<file path="src/rtl/mod_counter_pkg.sv">
// Shared constants and helpers for the mod_counter family.
package mod_counter_pkg;

  localparam int unsigned MODE_WRAP = 0;
  localparam int unsigned MODE_SAT  = 1;

  // Ceiling log2; returns 0 for n <= 1.
  function automatic int unsigned clog2(input longint unsigned n);
    int unsigned     r;
    longint unsigned v;
    r = 0;
    v = 64'd1;
    while (v < n) begin
      v = v << 1;
      r = r + 1;
    end
    return r;
  endfunction

endpackage

</file>
<file path="src/rtl/mod_counter_prescale.sv">
// Enable prescaler: emits tick on every PRESCALE-th enabled cycle.
module mod_counter_prescale
  import mod_counter_pkg::*;
#(
  parameter int unsigned PRESCALE = 1
) (
  input  logic clk,
  input  logic reset,
  input  logic enable,
  input  logic restart,
  output logic tick
);

  localparam int unsigned     PW   = (clog2(PRESCALE) < 1) ? 1 : clog2(PRESCALE);
  localparam logic [PW-1:0]   LAST = PW'(PRESCALE - 1);

  logic [PW-1:0] pcnt;

  assign tick = enable && (pcnt == LAST);

  always_ff @(posedge clk) begin
    if (reset || restart) begin
      pcnt <= '0;
    end else if (enable) begin
      pcnt <= tick ? '0 : pcnt + PW'(1);
    end
  end

endmodule

</file>
<file path="src/rtl/mod_counter.sv">
// Parametrised up/down modulo counter with prescaler, load/clear,
// terminal-count pulse and sticky overflow.
module mod_counter
  import mod_counter_pkg::*;
#(
  parameter int unsigned     WIDTH    = 4,
  parameter longint unsigned MODULUS  = 64'd1 << WIDTH,
  parameter int unsigned     SATURATE = MODE_WRAP,
  parameter int unsigned     PRESCALE = 1
) (
  input  logic             clk,
  input  logic             reset,
  input  logic             enable,
  input  logic             up_dn,
  input  logic             clear,
  input  logic             load,
  input  logic [WIDTH-1:0] load_val,
  input  logic             ovf_clr,
  output logic [WIDTH-1:0] count,
  output logic             tc,
  output logic             overflow
);

  if (WIDTH < 1 || WIDTH > 32) begin : g_bad_width
    $fatal(1, "mod_counter: WIDTH must be 1..32");
  end
  if (MODULUS < 2 || MODULUS > (64'd1 << WIDTH)) begin : g_bad_modulus
    $fatal(1, "mod_counter: MODULUS must be 2..2**WIDTH");
  end
  if (PRESCALE < 1 || PRESCALE > 65536) begin : g_bad_prescale
    $fatal(1, "mod_counter: PRESCALE must be 1..65536");
  end
  if (SATURATE != MODE_WRAP && SATURATE != MODE_SAT) begin : g_bad_mode
    $fatal(1, "mod_counter: SATURATE must be 0 or 1");
  end

  localparam logic [WIDTH:0] MAXV = (WIDTH+1)'(MODULUS - 64'd1);

  logic             tick;
  logic             restart;
  logic             step;
  logic             boundary;
  logic [WIDTH:0]   cur;
  logic [WIDTH-1:0] nxt;
  logic [WIDTH-1:0] ld_clamped;

  assign restart    = clear | load;
  assign step       = tick & ~restart;
  assign cur        = {1'b0, count};
  assign ld_clamped = ({1'b0, load_val} > MAXV) ? WIDTH'(MAXV) : load_val;

  mod_counter_prescale #(
    .PRESCALE (PRESCALE)
  ) u_prescale (
    .clk     (clk),
    .reset   (reset),
    .enable  (enable),
    .restart (restart),
    .tick    (tick)
  );

  always_comb begin
    boundary = 1'b0;
    nxt      = count;
    if (up_dn) begin
      if (cur == MAXV) begin
        boundary = 1'b1;
        nxt      = (SATURATE == MODE_SAT) ? WIDTH'(MAXV) : '0;
      end else begin
        nxt = WIDTH'(cur + (WIDTH+1)'(1));
      end
    end else begin
      if (cur == '0) begin
        boundary = 1'b1;
        nxt      = (SATURATE == MODE_SAT) ? '0 : WIDTH'(MAXV);
      end else begin
        nxt = WIDTH'(cur - (WIDTH+1)'(1));
      end
    end
  end

  always_ff @(posedge clk) begin
    if (reset) begin
      count <= '0;
    end else if (clear) begin
      count <= '0;
    end else if (load) begin
      count <= ld_clamped;
    end else if (step) begin
      count <= nxt;
    end
  end

  always_ff @(posedge clk) begin
    if (reset) begin
      tc <= 1'b0;
    end else begin
      tc <= step & boundary;
    end
  end

  // A boundary on the same edge as ovf_clr keeps the flag set.
  always_ff @(posedge clk) begin
    if (reset) begin
      overflow <= 1'b0;
    end else if (step && boundary) begin
      overflow <= 1'b1;
    end else if (ovf_clr) begin
      overflow <= 1'b0;
    end
  end

endmodule

</file>
<file path="config.mk">
export PLATFORM = ihp-sg13g2
export DESIGN_NAME = mod_counter
export DESIGN_NICKNAME = d
export VERILOG_FILES = /design/src/rtl/mod_counter_pkg.sv /design/src/rtl/mod_counter_prescale.sv /design/src/rtl/mod_counter.sv
export SDC_FILE = /design/constraint.sdc
export NUM_CORES = 1
export LEC_CHECK = 0
export ABC_AREA = 1
export BUFFER_PORTS_ARGS = -buffer_cell sg13g2_buf_4
export CAP_MARGIN = 20
export CORE_AREA = 20 20 83 86
export DETAILED_ROUTE_END_ITERATION = 8
export DIE_AREA = 0 0 103 106
export GPL_ROUTABILITY_DRIVEN = 0
export PLACE_DENSITY = 0.47
export SYNTH_ARGS = -nofsm -noshare
export SYNTH_HDL_FRONTEND = slang
export SYNTH_HIERARCHICAL = 1
export SYNTH_SLANG_ARGS = --single-unit
export TNS_END_PERCENT = 100
</file>
<file path="constraint.sdc">
create_clock -name clk -period 1.1 [get_ports clk]
set_input_delay 0.055 -clock clk [delete_from_list [all_inputs] [get_ports clk]]
set_output_delay 0.055 -clock clk [all_outputs]
set_load 0.01 [all_outputs]
</file>
* Word level (Yosys, flattened, before mapping) *
Index checks and enable logic that the tools add are counted.
Widths: inputs -> output; s select.

operators by class
  add/subtract/negate cells = 3
  equal/unequal tests = 1
  multiplexer cells = 11
  bitwise gates (word level) = 5
  reduce and logical (&&, ||, !) cells = 7

operator list
  cell                 number
  $mux 4               5
  $mux 1               6
  $logic_not 5->1      1
  $add 4x1->4 const B  1
  $eq 4x4->1 const B   1
  $reduce_bool 2->1    2
  $sub 4x1->4 const B  1
  $and 1x1->1          2
  $logic_and 1x1->1    2
  $not 1->1            2
  $reduce_or 2->1      1
  $add 1x1->1 const B  1
  $logic_or 1x1->1     1
  $or 1x1->1           1

word-level totals
  register bits after elaboration = 7
  input bits = 11
  output and inout bits = 6
  logic and storage cells = 31

* Longest topological paths before layout *
Gate-level depths: netlist (run 1).

  depth after elaboration = 5
  gate-level depth with buffers = 7
  depth with buffers taken out = 7

* Hierarchy *
The synthesis (run 1) kept the hierarchy.

by module, submodules not included
  module                times used  cells each  area an instance (um2)  sequential area each (um2)
  mod_counter           1           48          665.8                   293.9
  mod_counter_prescale  1           9           121.6                   49.0

* Worst setup path after synthesis (run 1) *
No wires, ideal clock.

  path type = reg-to-reg
  from = reg count[0]
  to = reg count[2]
  library setup time = 0.125 ns
  arrival time = 0.663 ns
  required time = 0.975 ns
  path slack = 0.312 ns
  stages on the path, launching flop included = 8
  path buffers = 0
  clock period less this slack = 0.788 ns
  cells stage by stage = dfrbpq_1 -> nand2_1 -> nor2_2 -> inv_1 -> nand2_1 -> xnor2_1 -> nand2_1 -> a21oi_1

on the way
  word-level cells in the longest chain between the ends = 5
  elaborated cells on any way between the ends = 9
  classes of those cells = add/sub (2); eq/ne (1); mux (5); reduce/logical (1)

ends and longest elaborated chain
  what                                 RTL line                              text
  from (decl)                          mod_counter.sv:19                     output logic [WIDTH-1:0] count,
  from (signal assigned)               mod_counter.sv:88                     count <= ld_clamped;
  from (signal assigned)               mod_counter.sv:90                     count <= nxt;
  $sub 4x1->4 (tied with other cells)  mod_counter.sv:77                     nxt = WIDTH'(cur - (WIDTH+1)'(1));
  $mux 4, on equally long branches     mod_counter.sv:73, mod_counter.sv:66
  $mux 4 (*)                           mod_counter.sv:65                     if (up_dn) begin
  $mux 4 (*)                           mod_counter.sv:89                     end else if (step) begin
  $mux 4 (*)                           mod_counter.sv:87                     end else if (load) begin

Mark *: on every way between the ends. The rest lies on a longest branch, timed or not. The select of a mux whose other input is x is not followed.
A chain may end at the register's enable or synchronous reset.

* Worst setup path after layout (run 1) *
Ends and elaborated chain as after synthesis.

==> results of run 1 <==
-- layer usage --
| layer | track usage (%) | vias to the layer above | wire length [um] | part of all wire, % |
|---|---|---|---|---|
| Metal4 | 0 | 0 | 0 | 0 |
| Metal5 | 0 | - | 0 | 0 |
| Metal3 | 3.522 | 0 | 659 | 41 |
| Metal2 | 6.069 | 162 | 947 | 59 |
| Metal1 | - | 232 | - | - |
-- flip-flops by register name, summed over array words and instances (netlist names) --
signal / count
tc: 1
u_prescale/pcnt: 1
overflow: 1
count: 4
-- through the flow --
step / std cells / utilization, % / setup WS, ps / area (um2)
after global placement: 78 / 27.98 / 254.7 / 1056
after detailed placement: 78 / 27.98 / 255.6 / 1056
after global routing: 82 / 28.85 / 145.3 / 1089
after CTS: 82 / 28.85 / 229.1 / 1089
after floorplan: 62 / - / 312.1 / 823.7
final: 82 / 28.85 / 244.2 / 1089
-- worst register-to-register path: stages (launching register included) --
cell and delay [ps]:
dfrbpq_1 240, nand2_1 110, nor2_2 80, inv_1 50
nand2_1 40, xnor2_1 90, nand2_1 60, a21oi_1 60
-- power by group through the flow --
stage                     clock network, mW  logic, mW  registers [mW]
after detailed placement                  0     0.0728           0.362
after floorplan                           0     0.0348           0.362
after CTS                             0.125     0.0732           0.356
after global placement                    0     0.0730           0.362
final                                 0.122     0.0721           0.356
after global routing                  0.138     0.0808           0.357
-- area by class of cell --
class	instances	share of cell area [%]
inverters	8	4.833
multi-input cells	40	34.67
tie cells	7	4.667
repair buffers	16	21.33
clock buffers	3	2.500
clock inverters	1	0.5000
flip-flops and latches	7	31.50
-- final timing paths --
kind,from,endpoint,slack [ps],depth (start not counted)
max reg2reg,count[0],count[2],240,7
max,count[0],count[2],240,7
min,reset,overflow,30,2
min reg2reg,u_prescale/pcnt,u_prescale/pcnt,290,2
-- cells by family (layout without fill, tap and decap cells) --
logic type | count (synthesis) | in the layout | synth area share, %
other | 2 | 7 | 1.844
buffers and inverters | 8 | 28 | 6.683
and+or+nand+nor | 30 | 30 | 35.03
AOI/OAI and AO/OA | 9 | 9 | 11.05
xor gates and xnor gates | 1 | 1 | 1.844
DFF | 7 | 7 | 43.55
-- synth_stat cells, drive strengths merged --
master	number	area share [%]
nand2	10	11
inv	8	6.7
dfrbpq	7	44
nand3	6	6.9
nor2	6	6.9
a21oi	4	4.6
a22oi	3	4.1
nand2b	3	4.1
nor2b	2	2.8
o21ai	2	2.3
tiehi	2	1.8
and2	1	1.2
nor3	1	1.2
nor4	1	1.4
xnor2	1	1.8
==> flow_metrics.py, run 1 <==
metrics = {
    "outcome": {
        "status": "complete, no violations",
    },
    "sta": {
        "slew_violations": 0,
        "max_freq_mhz": 1169,
        "holdWs_ps": 31.47,
        "setup-violations-final": 0,
        "timing.final.crit_share_pct": 77.80,
        "worstMarginPinSlew_ps": 147.3,
        "post-route-min-period_ps": 855.8,
        "fin_tns_setup_ps": 0,
        "finalHoldViolCount": 0,
        "skew_ps": 4.796,
        "rsz0062_at_grt": "false",
        "slew_headroom_pct": 94.13,
        "drv_fanout": 0,
    },
    "power_and_ir_drop": {
        "peakVddDrop_mv": 2.611,
        "sequentialPowerShare_pct": 64.8,
        "p_leak_nw": 172.4,
        "power_frac_comb_pct": 13.1,
        "p_int_mw": 0.4482,
        "p_sw_share_pct": 18.51,
        "clockPowerShare_pct": 22.1,
        "power_density_nw_per_um2": 505.5,
        "switchingPower_mw": 0.1019,
        "total_power_mw": 0.5503,
    },
    "clock_network": {
        "cts_inserted_buffers": 3,
        "hold_buffers": 0,
        "cts_setup_buffers": 0,
        "cts_root_buffer": "buf_2",
        "clk_pin_slew_ps": 50,
        "cts.sinks": 7,
        "clock_latency_ps": 160,
        "cts_max_path_buffers": 2,
        "cts_tree": "built",
        "htree_levels": 1,
        "cts-resized-gates": 0,
    },
    "critical_path": {
        "endpoint_kind": "register",
        "worstPathArrival_ps": 890,
        "timing.critical_path.from_type": "register",
        "path_cells": "nand2_1, nor2_2, inv_1, nand2_1, xnor2_1, nand2_1, a21oi_1",
        "required_ps": 1130,
        "cpLargestDelayFamily": "simple AND/OR/NAND/NOR gates",
        "max_stage_delay_ps": 240,
        "crit_slowest_cell": "dfrbpq_1",
        "path_class": "register to register",
        "critPathMostFrequentCell": "nand2_1",
        "crit_fanout": 6,
        "path_buf_inv": 1,
    },
    "place": {
        "portBuffers": 16,
        "place_hpwl_um": 1364,
    },
    "layout": {
        "num-nets-final": 94,
        "multi_input_area_um2": 377.4,
        "seq_area_um2": 342.9,
        "diodes": 0,
        "syn2layout_area_growth_pct": 38.25,
        "final_common_cell": "buf_4",
        "final_cell_mix": "buf_4, nand2_1, dfrbpq_1, tiehi",
        "n_fill_cell": 266,
        "layout-drive-gt1-share_pct": 36.59,
    },
    "drt": {
        "via_per_inst": 4.805,
        "via_count": 394,
        "drtPass1Iterations": 2,
        "postRouteAntennaNets": 0,
        "drt_wl_total_um": 1607,
        "drc_errors": 0,
        "avgRoutedWirePerCell_um": 19.60,
        "drtIter0Drc": 13,
    },
    "synth": {
        "synth_cell_type_count": 21,
        "yosys_warnings": 4,
        "synth_seq_cells": 7,
        "ys_seq_area_share_pct": 43.55,
        "syn_area_per_cell_um2": 13.81,
        "syn-instance-count": 57,
        "synth_area_um2": 787.5,
    },
    "floorplan": {
        "tap_cells": 0,
        "initial_core_util_pct": 20.87,
        "rows": 16,
        "die_w_um": 103,
        "core-area_um2": 3774,
        "die_area_um2": 10920,
        "io_pins": 17,
        "fp.dieH_um": 106,
    },
    "global_route": {
        "grt_pass1_wl_um": 2599,
        "grt_overflow": 0,
        "grt_antenna_before_repair": 0,
        "grt_max_degree": 8,
        "grt_pass1_vias": 429,
        "grtUsageTotal_pct": 2.302,
    },
    "run": {
        "maxCapViolCount": 0,
    },
    "min_path": {
        "hold_class": "input pin to register",
    },
}
No activity file was read; power rests on OpenSTA's default activity.
==> run 2: changes to the inputs <==
Clock period 1.1 ns to 0.9 ns, I/O delays scaled along.
==> run 2 against run 1 <==
Clock skew is essentially flat; utilization is 0.43 points higher; sequential share of layout area fell by 0.30 points.
==> flow_metrics.py, run 2 (synthesis results as in run 1) <==
metrics = {
    "power_and_ir_drop": {
        "peakVddDrop_mv": 2.309,
        "p_leak_nw": 168.4,
        "power_density_nw_per_um2": 607.9,
        "total_power_mw": 0.6717,
    },
    "clock_network": {
        "htree_levels": 1,
        "cts_inserted_buffers": 3,
        "cts_setup_buffers": 0,
        "cts_tree": "built",
        "cts_max_path_buffers": 2,
        "clock_latency_ps": 150,
        "clk_pin_slew_ps": 50,
        "cts.sinks": 7,
        "cts_root_buffer": "buf_2",
    },
    "run": {
        "maxCapViolCount": 0,
    },
    "layout": {
        "final_cell_mix": "buf_4, tiehi, inv_1, nand3_1, dfrbpq_1",
        "fin_util_pct": 29.28,
        "final_common_cell": "buf_4",
        "layout-drive-gt1-share_pct": 39.76,
        "syn2layout_area_growth_pct": 40.32,
        "largest_register_ffs": 4,
        "top_register": "count",
        "num-nets-final": 95,
        "diodes": 0,
    },
    "drt": {
        "drt_wl_total_um": 1630,
        "postRouteAntennaNets": 0,
        "via_per_inst": 4.843,
        "drtPass1Iterations": 4,
        "drc_errors": 0,
        "drtIter0Drc": 29,
        "via_count": 402,
        "avgRoutedWirePerCell_um": 19.64,
    },
    "sta": {
        "worstMarginPinSlew_ps": 156.6,
        "fin_tns_setup_ps": 0,
        "finalHoldViolCount": 0,
        "drv_fanout": 0,
        "setup-violations-final": 0,
        "slew_violations": 0,
        "post-route-min-period_ps": 803.8,
        "holdWs_ps": 23.49,
        "timing.final.crit_share_pct": 89.31,
        "rsz0062_at_grt": "false",
        "max_freq_mhz": 1244,
        "slew_headroom_pct": 93.75,
        "skew_ps": 4.586,
    },
    "floorplan": {
        "io_pins": 17,
        "die_w_um": 103,
        "core-area_um2": 3774,
        "rows": 16,
        "tap_cells": 0,
        "die_area_um2": 10920,
        "fp.dieH_um": 106,
        "initial_core_util_pct": 20.87,
    },
    "critical_path": {
        "timing.critical_path.from_type": "register",
        "required_ps": 940,
        "endpoint_kind": "register",
        "path_class": "register to register",
        "worstPathArrival_ps": 840,
        "crit_fanout": 7,
    },
    "global_route": {
        "grt_pass1_wl_um": 2433,
        "grt_antenna_before_repair": 0,
        "grt_max_degree": 8,
        "grt_pass1_vias": 393,
        "grtUsageTotal_pct": 2.235,
        "grt_overflow": 0,
    },
    "min_path": {
        "hold_class": "input pin to register",
    },
    "outcome": {
        "status": "complete, no violations",
    },
    "place": {
        "place_hpwl_um": 1409,
        "portBuffers": 16,
    },
}
[run 2: cell types whose count changed in the layout (fill, tap and decap cells not counted), sizes merged]
cell and delta:
buf +1
[run 2: worst paths after layout]
check,start,to,slack (ps),cells after the start
hold / removal,reset,overflow,20,2
setup / recovery,u_prescale/pcnt,count[2],100,5
hold reg to reg,u_prescale/pcnt,u_prescale/pcnt,290,2
setup reg to reg,u_prescale/pcnt,count[2],100,5
[run 2: metrics by stage]
step | worst slack [ps] | area [um2] | std cells
3_5_place_dp | 70.16 | 1063 | 79
4_1_cts | 52.66 | 1096 | 83
3_3_place_gp | 74.08 | 1063 | 79
5_1_grt | 5.334 | 1105 | 83
6_report | 96.17 | 1105 | 83
2_1_floorplan | 112.1 | 823.7 | 62
[run 2: routing by layer]
metal | track usage, % | vias to the layer above | wire length (um)
Metal1 | - | 236 | -
Metal2 | 6.023 | 160 | 970
Metal3 | 3.325 | 6 | 629
Metal4 | 0 | 0 | 30
Metal5 | 0 | - | 0
[run 2: timing repair]
item                       CTS  global route
hold endpoints to repair     0             0
setup endpoints to repair    0             1
hold buffers                 0             0
resized for setup            0             3
[run 2: cell type report]
class,instances,area [um2]
fillers,279,2669
multi-input cells,40,384.7
flip-flops and latches,7,344.7
repair buffers,17,239.5
inverters,8,52.62
tie cells,7,50.80
clock buffers,3,27.22
clock inverters,1,5.443
[run 2: power breakdown]
| part | internal (mW) | switching, mW | total (mW) |
|---|---|---|---|
| registers | 0.430 | 0.00573 | 0.436 |
| clock network | 0.0692 | 0.0744 | 0.144 |
| logic | 0.0503 | 0.0416 | 0.0919 |
| total | 0.550 | 0.122 | 0.672 |
[run 2: worst max-delay path: stages (launching register included)]
cell	delay [ps]
dfrbpq_1	200
nor2_1	70
nor2b_2	190
nor2_2	80
a22oi_1	80
a21oi_1	70
